## src/rtl/frame_assembly.sv

```systemverilog
// frame_assembly: serializes sync + 28-bit payload (+ even parity when FRAME_ASSEMBLY_PARITY_EN is defined) one bit per clock
// Reset rst is asynchronous and active-low.
module frame_assembly #(
   parameter int DATA_W = 28,
   parameter int SYNC_W = 8,
   parameter logic [SYNC_W-1:0] SYNC_PATTERN = 8'hD5
) (
   input  logic              clk,
   input  logic              rst,
   input  logic [DATA_W-1:0] din,
   input  logic              vin,
   output logic              dout,
   output logic              ready
);
`ifdef FRAME_ASSEMBLY_PARITY_EN
   localparam int P = 1;
`else
   localparam int P = 0;
`endif
   localparam int N  = SYNC_W + DATA_W + P;
   localparam int CW = $clog2(N);
   typedef enum logic {IDLE, SEND} state_t;
   state_t          state, state_n;
   logic [N-1:0]    sr, sr_n, frame;
   logic [CW-1:0]   cnt, cnt_n;
   logic            accept;
`ifdef FRAME_ASSEMBLY_PARITY_EN
   assign frame = {SYNC_PATTERN, din, ^din};
`else
   assign frame = {SYNC_PATTERN, din};
`endif
   assign ready  = (state == IDLE) || (state == SEND && cnt == '0);
   assign accept = vin && ready;
   // the shift register drains to zero after the last bit, which gives the idle level
   assign dout   = sr[N-1];
   always_comb begin
      state_n = accept ? SEND : (state == SEND && cnt == '0) ? IDLE : state;
      cnt_n   = accept ? CW'(N-1) : (cnt != '0) ? cnt - CW'(1) : cnt;
      sr_n    = accept ? frame : {sr[N-2:0], 1'b0};
   end
   always_ff @(posedge clk or negedge rst) begin
      if (!rst) begin
         state <= IDLE;
         sr    <= '0;
         cnt   <= '0;
      end else begin
         state <= state_n;
         sr    <= sr_n;
         cnt   <= cnt_n;
      end
   end
endmodule

```

## config.mk

```make
export PLATFORM = asap7
export DESIGN_NAME = frame_assembly
export DESIGN_NICKNAME = d
export VERILOG_FILES = /design/src/rtl/frame_assembly.sv
export SDC_FILE = /design/constraint.sdc
export NUM_CORES = 1
export LEC_CHECK = 0
export BUFFER_PORTS_ARGS = -buffer_cell BUFx2_ASAP7_75t_R
export CAP_MARGIN = 20
export CORE_MARGIN = 1
export CORE_UTILIZATION = 61
export CORNER = TC
export DETAILED_ROUTE_END_ITERATION = 8
export PLACE_DENSITY_LB_ADDON = 0.05
export RECOVER_POWER = 25
export SYNTH_ARGS = -nofsm -noshare
export SYNTH_HDL_FRONTEND = slang
export SYNTH_SLANG_ARGS = --single-unit
```

## constraint.sdc

```tcl
# times in ps, capacitances in fF
create_clock -name clk -period 500 [get_ports clk]
set_clock_uncertainty 5 [all_clocks]
set_input_delay 50 -clock clk [delete_from_list [all_inputs] [get_ports clk]]
set_output_delay 50 -clock clk [all_outputs]
set_load 1 [all_outputs]
```

==> Word-level counts from Yosys, hierarchy flattened <==
Index checks and enable logic that the tools add are counted.
{ "classes": {"reduce_logical": 7, "n_bitwise": 1, "add_sub_neg": 1, "mux": 5} }
{ "ops": {"columns": ["op", "count"], "rows": [
  ["$mux W36", 1],
  ["$mux W6", 2],
  ["$logic_not A6 Y1", 1],
  ["$reduce_bool A6 Y1", 1],
  ["$sub A6 B1 Y6 const B", 1],
  ["$reduce_bool A2 Y1", 2],
  ["$logic_and A1 B1 Y1", 2],
  ["$mux W1", 2],
  ["$logic_or A1 B1 Y1", 1],
  ["$not A1 Y1", 1]
]} }
{ "word_totals": {"wordCells": 17, "regBits": 43, "output_inout_bits": 2} }

==> Logic depth before layout (Yosys ltp) <==
Gate-level depths: netlist of run 1.
{ "logic_depth": {"word_depth": 5, "depth_mapped": 5, "depth_no_buf": 3} }

==> Worst setup path after synthesis of run 1 <==
OpenSTA, ideal clock, no wires.
{ "synth_path": {"kind": "register to register", "from": "register cnt[0]", "to": "register sr[26]", "path_buffers": 2, "period_less_slack_ps": 232.4, "required_ps": 476.2, "stages_incl_launch_ff": 6, "arrival_time_ps": 208.6, "slack_ps": 267.6, "cell_sequence": "DFFASRHQNx1 -> AND4x1 -> BUFx6f -> AOI21x1 -> BUFx6f -> OA22x2"} }
{ "synth_between": {"elab_chain_len": 5} }
{ "synth_lines": {"columns": ["element", "line_no", "rtl"], "rows": [
  ["from (decl)", "25", "logic [CW-1:0] cnt, cnt_n;"],
  ["from (signal assigned)", "49", "cnt <= cnt_n;"],
  ["$logic_not A6 Y1", "32", "assign ready = (state == IDLE) || (state == SEND && cnt == '0);"],
  ["$logic_and A1 B1 Y1", "32", null],
  ["$logic_or A1 B1 Y1", "32", null],
  ["$logic_and A1 B1 Y1", "33", "assign accept = vin && ready;"],
  ["$mux W36", "39", "sr_n = accept ? frame : {sr[N-2:0], 1'b0};"],
  ["named net sr_n[26]", "24", "logic [N-1:0] sr, sr_n, frame;"],
  ["to (signal assigned)", "48", "sr <= sr_n;"],
  ["to (decl)", "24", null]
]} }
The timed path passes the listed nets, and every way through them passes these cells.
A chain may end at the register's enable or synchronous reset.

==> Worst setup path after layout of run 1 <==
{ "layout_path": {"from": "register cnt[0]", "to": "output port ready"} }
{ "layout_between": {"elab_chain_len": 3} }
{ "layout_lines": {"columns": ["element", "line_no", "rtl"], "rows": [
  ["$logic_not A6 Y1", "32", null],
  ["$logic_and A1 B1 Y1", "32", null],
  ["$logic_or A1 B1 Y1", "32", null],
  ["to (decl)", "13", "output logic ready"]
]} }
No other way between the ends.

==> results of run 1 <==
==> metrics by stage <==
| stage | power, mW | setup slack (ps) |
|---|---|---|
| after global placement | 0.336 | 207 |
| final | 0.394 | 183 |
| after global routing | 0.406 | 174 |
| after detailed placement | 0.340 | 202 |
| after floorplan | 0.327 | 268 |
| after CTS | 0.395 | 182 |
==> per-layer routing <==
layer	GRT usage	wire length [um]	up-vias
M4	0.0297	40	23
M1	-	-	610
M6	0	0	0
M7	0	0	-
M2	0.154	145	872
M3	0.144	222	94
M5	0.0300	18	0
==> placed cells by master, fill, tap and decap left out <==
cell	count
AND2x2_ASAP7_75t_R	4
AND2x4_ASAP7_75t_R	1
AND3x1_ASAP7_75t_R	2
AND3x2_ASAP7_75t_R	1
AND4x1_ASAP7_75t_R	2
AO21x1_ASAP7_75t_R	7
AO221x1_ASAP7_75t_R	1
AOI21x1_ASAP7_75t_R	1
BUFx10_ASAP7_75t_R	1
BUFx2_ASAP7_75t_R	40
BUFx3_ASAP7_75t_R	1
BUFx8_ASAP7_75t_R	1
DFFASRHQNx1_ASAP7_75t_R	43
INVx1_ASAP7_75t_R	5
INVx3_ASAP7_75t_R	1
NAND2x1_ASAP7_75t_R	33
NAND2x2_ASAP7_75t_R	1
NOR2x1_ASAP7_75t_R	6
OA211x2_ASAP7_75t_R	2
OA22x2_ASAP7_75t_R	25
OAI22x1_ASAP7_75t_R	2
TIEHIx1_ASAP7_75t_R	43
XNOR2x2_ASAP7_75t_R	1
==> critical path, stage by stage, from the launching register on <==
cell and delay (ps):
DFFASRHQNx1_ASAP7_75t_R 82, AND4x1_ASAP7_75t_R 65, AO21x1_ASAP7_75t_R 38, BUFx2_ASAP7_75t_R 24
==> final cells by class <==
| type | instances | area (um2) |
|---|---|---|
| well taps | 48 | 1.40 |
| flip-flops and latches | 43 | 16.3 |
| tie cells | 43 | 1.88 |
| clock inverters | 1 | 0.0729 |
| inverters | 5 | 0.219 |
| clock buffers | 7 | 0.744 |
| fillers | 229 | 10.0 |
| repair buffers | 36 | 2.64 |
| multi-input cells | 89 | 9.74 |
==> flip-flops by register name, indices dropped and copies added (netlist names) <==
register	count
sr	36
state	1
cnt	6
==> power by group through the flow <==
stage / clock network, mW / registers, mW / logic (mW)
after floorplan: 0 / 0.197 / 0.130
after global placement: 0 / 0.200 / 0.136
after CTS: 0.0581 / 0.197 / 0.140
final: 0.0571 / 0.197 / 0.140
after detailed placement: 0 / 0.201 / 0.139
after global routing: 0.0605 / 0.200 / 0.146
==> kinds of logic after synthesis <==
logic type,after synthesis,synth area share
XOR/XNOR,1,0.00586
buffers and inverters,15,0.0474
other,1,0.00160
AND/OR/NAND/NOR,50,0.166
flip-flops,43,0.595
AO/OA/AOI/OAI,38,0.184
==> worst max path at each step <==
stage | start | endpoint | slack (ps) | cells past startpoint
global placement | cnt[0]$_DFFE_PN0P_ | cnt[5]$_DFFE_PN0P_ | 207 | 4
floorplan | cnt[0]$_DFFE_PN0P_ | sr[26]$_DFF_PN0_ | 268 | 5
CTS | cnt[0]$_DFFE_PN0P_ | ready | 182 | 3
detailed placement | cnt[0]$_DFFE_PN0P_ | cnt[5]$_DFFE_PN0P_ | 202 | 4
finish | cnt[0]$_DFFE_PN0P_ | ready | 183 | 3
global route | cnt[0]$_DFFE_PN0P_ | ready | 174 | 3
==> what timing repair did <==
item                                   CTS  global route
endpoints found under the hold margin    1             2
gates resized for setup                  0             0
hold buffers                             1             2
==> impl_summary.log, run 1 <==
[metrics] Area contributors post-synth: DFFASRHQNx1_ASAP7_75t_R (60%), OA22x2_ASAP7_75t_R (13%), NAND2x1_ASAP7_75t_R (11%)
[metrics] count of final max-slew check failures: 0
[metrics] Post-Syn Area per Cell: 0.185 um2
[metrics] Max-cap violations: 0
[metrics] outcome: finished clean
[metrics] share of power burned in combinational logic: 0.355
[metrics] Yosys warning total: 1
[metrics] average wire per standard cell: 1.57 um
[metrics] Cell Area, Synth: 27.4 um2
[metrics] transition at the pin with the smallest max-transition slack: 192 ps
[metrics] cell count after synthesis: 148
[metrics] sequential cell area fraction in the yosys report: 0.595
[metrics] count of cells along the worst register-to-register path: 4
[metrics] class of the worst hold path: input pin to flip-flop
[metrics] Pre-Repair DR Iteration Count: 3
[metrics] endpoint of the most critical register-to-register path: sr[21]$_DFF_PN0_
[metrics] master cell of the clock root buffer: BUFx2_ASAP7_75t_R
[metrics] Detailed Place HPWL: 306 um
[metrics] Max Root-Sink Buffers: 2
[metrics] hold path endpoint: sr[27]$_DFF_PN0_
[metrics] top-count cell post-synth: DFFASRHQNx1_ASAP7_75t_R
[metrics] DRC violations left: 0
[metrics] global-route wire length before repair: 693 um
[metrics] worst reg2reg startpoint: cnt[0]$_DFFE_PN0P_
[metrics] Async SR Flop Fraction: 1.00
[metrics] largest net degree at the start of global routing: 44
[metrics] commonest cells in the netlist: DFFASRHQNx1_ASAP7_75t_R (43), NAND2x1_ASAP7_75t_R (33), OA22x2_ASAP7_75t_R (25), AO21x1_ASAP7_75t_R (7), NOR2x1_ASAP7_75t_R (6)
[metrics] minimum period implied by the final worst setup slack: 317 ps
[metrics] Post-Route WL: 427 um
[metrics] static power due to leakage: 19.0 nW
[metrics] count of placed standard cells including taps: 261
[metrics] core area: 43.0 um2
[metrics] crit path DAT: 262 ps
[metrics] ant diodes: 0
[metrics] count of pins on the block boundary: 33
[metrics] crit path capture type: output port
[metrics] clk sink count: 43
[metrics] TritonCTS Buffers: 5
[metrics] Vias: 1,599
[metrics] final count of negative-setup-slack endpoints: 0
[metrics] Hold WS: 6.56 ps
[metrics] # H-tree levels: 2
[metrics] instance area at placement: 32.0 um2
[metrics] final instance count without filler cells: 272
[metrics] PortBufs: 32
[metrics] total routing resource utilization after global routing: 0.0727
[metrics] sw frac: 0.294
[metrics] count of cells along the worst hold path: 2
[metrics] share of power burned in the clock network: 0.145
[metrics] RSZ-0062 raised after global routing: false
[metrics] final-report hold violation count: 0
[metrics] Fin Setup TNS: 0 ps
[metrics] part of the cycle the worst path needs: 0.635
[metrics] die footprint: 75.7 um2
[metrics] Pint: 0.278 mW
[metrics] GP Congestion: 0.512
[metrics] setup slack of the most critical reg-to-reg path: 193 ps
[metrics] clock tree from TritonCTS: built
[metrics] Max-slew headroom: 0.400
[metrics] max frequency: 3150 MHz
[metrics] number of setup buffers added after CTS: 0
[metrics] startpoint of the tightest hold check path: din[27]
[metrics] unique cell type count in the Yosys netlist: 21
[metrics] overall die width: 8.70 um
[metrics] final net count: 254
[metrics] Antenna Nets Post-Route: 0
[metrics] std cell rows: 24
[metrics] flops & latches, synth: 43
[metrics] final cell area excluding filler cells: 33.0 um2
[metrics] average vias per placed instance: 5.88
[metrics] type of the worst setup path: flip-flop to output port
[metrics] Synth area leader: DFFASRHQNx1_ASAP7_75t_R
[metrics] GR Overflow Total: 0
[metrics] area fraction of the dominant cell type after synthesis: 0.595
[metrics] net switching power: 0.116 mW
[metrics] fraction of final layout cells with drive strength greater than 1: 0.353
[metrics] synthesis-to-layout area growth: 20.5%
[metrics] vertical die dimension: 8.70 um
[metrics] flip-flop cell with the highest count after synthesis: DFFASRHQNx1_ASAP7_75t_R
[metrics] number of violations reported at the end of detailed-routing iteration 0: 29
[metrics] clock insertion delay at the later pin of the skew report: 53 ps
[metrics] worst IR drop on VDD: 0.00249 V
[metrics] vias in the first global route: 1,569
[metrics] starting density of the core: 0.636
[metrics] critical path peak fanout: 8
[metrics] clock slew seen by the registers of the worst setup and hold paths: 38 ps
[metrics] power density over cell area: 11,900 nW/um2
[metrics] Reg power frac: 0.500
[metrics] Worst Path Required: 445 ps
[metrics] sort of element at the start of the critical path: flip-flop
[metrics] final cell utilization of the core: 0.767
Power figures use the tool's default switching activity.
==> run 2: changes to the inputs <==
--- a/config.mk
+++ b/config.mk
@@ -8,7 +8,7 @@
 export BUFFER_PORTS_ARGS = -buffer_cell BUFx2_ASAP7_75t_R
 export CAP_MARGIN = 20
 export CORE_MARGIN = 1
-export CORE_UTILIZATION = 61
+export CORE_UTILIZATION = 56
 export CORNER = TC
 export DETAILED_ROUTE_END_ITERATION = 8
 export PLACE_DENSITY_LB_ADDON = 0.05
==> constraint.sdc (replaced) <==
# times in ps, capacitances in fF
create_clock -name clk -period 330 [get_ports clk]
set_clock_uncertainty 5 [all_clocks]
set_input_delay 33 -clock clk [delete_from_list [all_inputs] [get_ports clk]]
set_output_delay 33 -clock clk [all_outputs]
set_load 1 [all_outputs]
==> impl_summary.log, run 2 (same netlist as run 1, synthesis figures left out) <==
[metrics] outcome: finished clean
[metrics] overall die width: 8.99 um
[metrics] Max Root-Sink Buffers: 2
[metrics] static power due to leakage: 20.9 nW
[metrics] Fin Setup TNS: 0 ps
[metrics] std cell rows: 25
[metrics] vias in the first global route: 1,788
[metrics] worst IR drop on VDD: 0.00348 V
[metrics] Max-cap violations: 0
[metrics] total routing resource utilization after global routing: 0.0764
[metrics] fraction of final layout cells with drive strength greater than 1: 0.427
[metrics] worst setup slack after layout: 30.7 ps
[metrics] RSZ-0062 raised after global routing: false
[metrics] final cell utilization of the core: 0.746
[metrics] registers with the highest flip-flop counts: sr (36), cnt (6), state (1)
[metrics] critical path peak fanout: 8
[metrics] transition at the pin with the smallest max-transition slack: 185 ps
[metrics] hold buffers post-CTS: 28
[metrics] M2 WL: 158 um
[metrics] vertical die dimension: 8.99 um
[metrics] Setup Slack @ Placement: 64.9 ps
[metrics] Detailed Place HPWL: 303 um
[metrics] ant diodes: 0
[metrics] Pre-Repair DR Iteration Count: 4
[metrics] clock slew seen by the registers of the worst setup and hold paths: 37 ps
[metrics] master cell of the clock root buffer: BUFx2_ASAP7_75t_R
[metrics] cts repair resizes: 0
[metrics] final-layout fill cell count: 234
[metrics] count of pins on the block boundary: 33
[metrics] max FFs per register: 36
[metrics] clock tree from TritonCTS: built
[metrics] # H-tree levels: 2
[metrics] startpoint of the tightest hold check path: din[14]
[metrics] Top Layer Used: M5
[metrics] number of violations reported at the end of detailed-routing iteration 0: 38
[metrics] clk sink count: 43
[metrics] sort of element at the start of the critical path: flip-flop
[metrics] final net count: 283
[metrics] largest net degree at the start of global routing: 44
[metrics] Cell Chain, Critical Path: AND4x1 -> AO21x1 -> BUFx2
[metrics] critical path's top delay family: flip-flops
[metrics] global-route wire length before repair: 768 um
[metrics] class of the worst hold path: input pin to flip-flop
[metrics] Post-Route WL: 453 um
[metrics] CP startpoint: cnt[0]$_DFFE_PN0P_
[metrics] Critical Path Max Stage Delay: 82 ps
[metrics] largest register by flop count: sr
[metrics] Antenna Nets Post-Route: 0
[metrics] minimum period implied by the final worst setup slack: 299 ps
[metrics] worst reg2reg startpoint: cnt[0]$_DFFE_PN0P_
[metrics] GP Congestion: 0.524
[metrics] most frequent standard cell in the layout excluding fill and tap cells: BUFx2_ASAP7_75t_R
[metrics] average wire per standard cell: 1.50 um
[metrics] crit path capture type: output port
[metrics] final count of negative-setup-slack endpoints: 0
[metrics] die footprint: 80.9 um2
[metrics] number of setup buffers added after CTS: 0
[metrics] PortBufs: 32
[metrics] M3 layer wire length in the routed design: 237 um
[metrics] clock insertion delay at the later pin of the skew report: 53 ps
[metrics] part of the cycle the worst path needs: 0.907
[metrics] highest-count cells in the layout ignoring fill and taps: BUFx2_ASAP7_75t_R (70), DFFASRHQNx1_ASAP7_75t_R (43), TIEHIx1_ASAP7_75t_R (43)
[metrics] count of final max-slew check failures: 0
[metrics] TritonCTS Buffers: 5
[metrics] power density over cell area: 17,000 nW/um2
[metrics] Worst Path Required: 292 ps
[metrics] core area: 47.0 um2
[metrics] starting density of the core: 0.582
[metrics] crit path DAT: 261 ps
[metrics] instance area at placement: 32.1 um2
[metrics] Vias: 1,764
[metrics] type of the worst setup path: flip-flop to output port
[metrics] final-report hold violation count: 0
[metrics] Critical Path Slowest Stage Cell: DFFASRHQNx1_ASAP7_75t_R
[metrics] average vias per placed instance: 5.82
[metrics] GR Overflow Total: 0
[metrics] Max-slew headroom: 0.421
[metrics] synthesis-to-layout area growth: 28.1%
[metrics] M4 Wirelength: 39 um
[metrics] final cell area excluding filler cells: 35.1 um2
[metrics] max frequency: 3340 MHz
[metrics] worst path bufs/invs: 1
[metrics] DRC violations left: 0
## run 2: path summary, 6_finish.rpt
check                                      to  slack, ps  cells past startpoint
max reg2reg                cnt[2]$_DFFE_PN0P_         57                      4
min reg2reg                  sr[28]$_DFF_PN0_         39                      1
min                          sr[14]$_DFF_PN0_          5                      4
max in group asynchronous    sr[23]$_DFF_PN0_        277                      1
min in group asynchronous  cnt[3]$_DFFE_PN0P_          5                      1
max                                     ready         31                      3
## run 2: layout make-up
class                      instances  area (um2)  area share
clock buffer                       8       0.714      0.0204
inverter                           5       0.219     0.00623
multi-input combinational         89        9.74       0.278
sequential                        43        16.3       0.465
tap                               50        1.46      0.0416
tie                               43        1.88      0.0536
timing repair buffer              65        4.77       0.136
## run 2: report_power, final
part | total (mW) | internal [mW] | switching [mW]
combinational | 0.218 | 0.129 | 0.0890
clock | 0.0803 | 0.0340 | 0.0463
sequential | 0.299 | 0.257 | 0.0416
## run 2: worst register-to-register path, stage delays in order (launching register included)
cell and delay, ps:
DFFASRHQNx1_ASAP7_75t_R 82, AND4x1_ASAP7_75t_R 64, AOI21x1_ASAP7_75t_R 25, BUFx3_ASAP7_75t_R 41, OA211x2_ASAP7_75t_R 52
## run 2: routing by layer
layer	global-route usage	up-vias
M7	0	-
M6	0	0
M5	0.0275	0
M4	0.0336	23
M3	0.161	90
M2	0.152	983
M1	-	668
## run 2: per-stage QoR
stage | instances | power [mW] | hold slack, ps
final | 303 | 0.597 | 4.98
after global routing | 303 | 0.616 | 1.30
after CTS | 300 | 0.598 | 0.413
after detailed placement | 264 | 0.516 | 46.0
after global placement | 264 | 0.509 | 45.7
after floorplan | 190 | 0.495 | 6.84
==> run 3: changes to the inputs <==
--- a/config.mk
+++ b/config.mk
@@ -11,7 +11,7 @@
 export CORE_UTILIZATION = 56
 export CORNER = TC
 export DETAILED_ROUTE_END_ITERATION = 8
-export PLACE_DENSITY_LB_ADDON = 0.05
+export PLACE_DENSITY = 0.77
 export RECOVER_POWER = 25
 export SYNTH_ARGS = -nofsm -noshare
 export SYNTH_HDL_FRONTEND = slang
==> impl_summary.log, run 3 (same netlist as run 1, synthesis figures left out) <==
[metrics] highest-count cells in the layout ignoring fill and taps: BUFx2_ASAP7_75t_R (67), DFFASRHQNx1_ASAP7_75t_R (43), TIEHIx1_ASAP7_75t_R (43)
[metrics] routing layer with the top usage in global route: M2
[metrics] final-report hold violation count: 0
[metrics] GR Overflow Total: 0
[metrics] hold buffers post-CTS: 28
[metrics] Max-cap violations: 0
[metrics] core area: 47.0 um2
[metrics] part of the cycle the worst path needs: 0.911
[metrics] share of power burned in the clock network: 0.107
[metrics] crit path capture type: output port
[metrics] static power due to leakage: 20.4 nW
[metrics] std cell rows: 25
[metrics] PortBufs: 32
[metrics] largest net degree at the start of global routing: 44
[metrics] Critical Path Slowest Stage Cell: DFFASRHQNx1_ASAP7_75t_R
[metrics] power density over cell area: 16,700 nW/um2
[metrics] most frequent standard cell in the layout excluding fill and tap cells: BUFx2_ASAP7_75t_R
[metrics] type of the worst setup path: flip-flop to output port
[metrics] number of violations reported at the end of detailed-routing iteration 0: 20
[metrics] count of pins on the block boundary: 33
[metrics] master cell of the clock root buffer: BUFx2_ASAP7_75t_R
[metrics] Fin Setup TNS: 0 ps
[metrics] Register Area: 16.3 um2
[metrics] class of the worst hold path: input pin to async pin
[metrics] Critical Path Max Stage Delay: 83 ps
[metrics] max FFs per register: 36
[metrics] clk sink count: 43
[metrics] cts repair resizes: 0
[metrics] registers with the highest flip-flop counts: sr (36), cnt (6), state (1)
[metrics] global-route wire length before repair: 766 um
[metrics] Pint: 0.405 mW
[metrics] Cell Chain, Critical Path: AND4x1 -> AO21x1 -> BUFx2
[metrics] RSZ-0062 raised after global routing: false
[metrics] clock insertion delay at the later pin of the skew report: 53 ps
[metrics] sort of element at the start of the critical path: flip-flop
[metrics] average vias per placed instance: 5.87
[metrics] starting density of the core: 0.582
[metrics] Detailed Place HPWL: 299 um
[metrics] average wire per standard cell: 1.50 um
[metrics] critical path's top delay family: flip-flops
[metrics] Pre-Repair DR Iteration Count: 3
[metrics] total routing resource utilization after global routing: 0.0768
[metrics] net switching power: 0.174 mW
[metrics] Antenna Nets Post-Route: 0
[metrics] Vias: 1,755
[metrics] TritonCTS Buffers: 5
[metrics] synthesis-to-layout area growth: 26.6%
[metrics] Post-Route WL: 448 um
[metrics] M4 Wirelength: 41 um
[metrics] M4 layer usage reported by global route: 0.0336
[metrics] DRC violations left: 0
[metrics] area of combinational cells with multiple inputs: 9.74 um2
[metrics] vias in the first global route: 1,749
[metrics] # H-tree levels: 2
[metrics] final-layout fill cell count: 246
[metrics] count of final max-slew check failures: 0
[metrics] fraction of final layout cells with drive strength greater than 1: 0.418
[metrics] GRT M3 Usage: 0.148
[metrics] clock slew seen by the registers of the worst setup and hold paths: 34 ps
[metrics] Reg power frac: 0.517
[metrics] share of power burned in combinational logic: 0.376
[metrics] vertical die dimension: 8.99 um
[metrics] Worst Path Required: 292 ps
[metrics] Max-slew headroom: 0.396
[metrics] worst path bufs/invs: 1
[metrics] fraction of M2 tracks used by global routing: 0.162
[metrics] minimum period implied by the final worst setup slack: 301 ps
[metrics] max frequency: 3330 MHz
[metrics] M3 layer wire length in the routed design: 214 um
[metrics] ant diodes: 0
[metrics] sw frac: 0.300
[metrics] Max Root-Sink Buffers: 2
[metrics] number of setup buffers added after CTS: 0
[metrics] largest register by flop count: sr
[metrics] final cell utilization of the core: 0.737
[metrics] final count of negative-setup-slack endpoints: 0
[metrics] GP Congestion: 0.536
[metrics] outcome: finished clean
[metrics] die footprint: 80.9 um2
[metrics] transition at the pin with the smallest max-transition slack: 193 ps
[metrics] worst IR drop on VDD: 0.00315 V
[metrics] clock tree from TritonCTS: built
[metrics] critical path peak fanout: 8
[metrics] M2 WL: 164 um
[metrics] final net count: 281
[metrics] overall die width: 8.99 um
[metrics] crit path DAT: 263 ps
[run 3: layer usage]
metal  share of wire  vias to the layer above
M2              0.37                      970
M7                 0                        -
M6                 0                        0
M4             0.092                       25
M1                 -                      662
M5             0.060                        0
M3              0.48                       98
[run 3: stage by stage]
step / total power [mW] / setup WS [ps] / instances / area [um2] / hold WS [ps]
2_1_floorplan: 0.495 / 97.6 / 190 / 29.2 / 6.84
3_3_place_gp: 0.510 / 75.6 / 264 / 32.1 / 45.3
4_1_cts: 0.580 / 29.2 / 298 / 34.6 / 0.638
5_1_grt: 0.598 / 19.6 / 299 / 34.7 / 0.788
3_5_place_dp: 0.516 / 68.0 / 264 / 32.1 / 46.1
6_report: 0.579 / 29.3 / 299 / 34.7 / 3.22
[run 3: cell type report]
class	instances	share of cell area
sequential	43	0.470
multi-input combinational	89	0.281
timing repair buffer	63	0.133
tie	43	0.0543
tap	50	0.0421
clock buffer	6	0.0126
inverter	5	0.00631
[run 3: worst reg2reg max path: stages, from the launching register on]
cell	delay [ps]
DFFASRHQNx1_ASAP7_75t_R	83
AND4x1_ASAP7_75t_R	65
AOI21x1_ASAP7_75t_R	25
BUFx3_ASAP7_75t_R	44
NAND2x1_ASAP7_75t_R	26
[run 3: power groups by stage]
stage	combinational, mW	clock (mW)	sequential [mW]
floorplan	0.196	0	0.299
global placement	0.206	0	0.303
detailed placement	0.211	0	0.305
CTS	0.218	0.0628	0.299
global route	0.228	0.0672	0.303
finish	0.218	0.0618	0.299
[run 3: path summary, 6_finish.rpt]
| path | startpoint | to | slack [ps] | depth (start not counted) |
|---|---|---|---|---|
| max in group asynchronous | rst | sr[28]$_DFF_PN0_ | 273 | 1 |
| setup / recovery | cnt[0]$_DFFE_PN0P_ | ready | 29 | 3 |
| min in group clk | din[16] | sr[16]$_DFF_PN0_ | 4 | 4 |
| setup reg to reg | cnt[0]$_DFFE_PN0P_ | cnt[5]$_DFFE_PN0P_ | 63 | 4 |
| hold reg to reg | sr[34]$_DFF_PN0_ | sr[35]$_DFF_PN0_ | 42 | 1 |
| hold / removal | rst | sr[2]$_DFF_PN0_ | 3 | 1 |
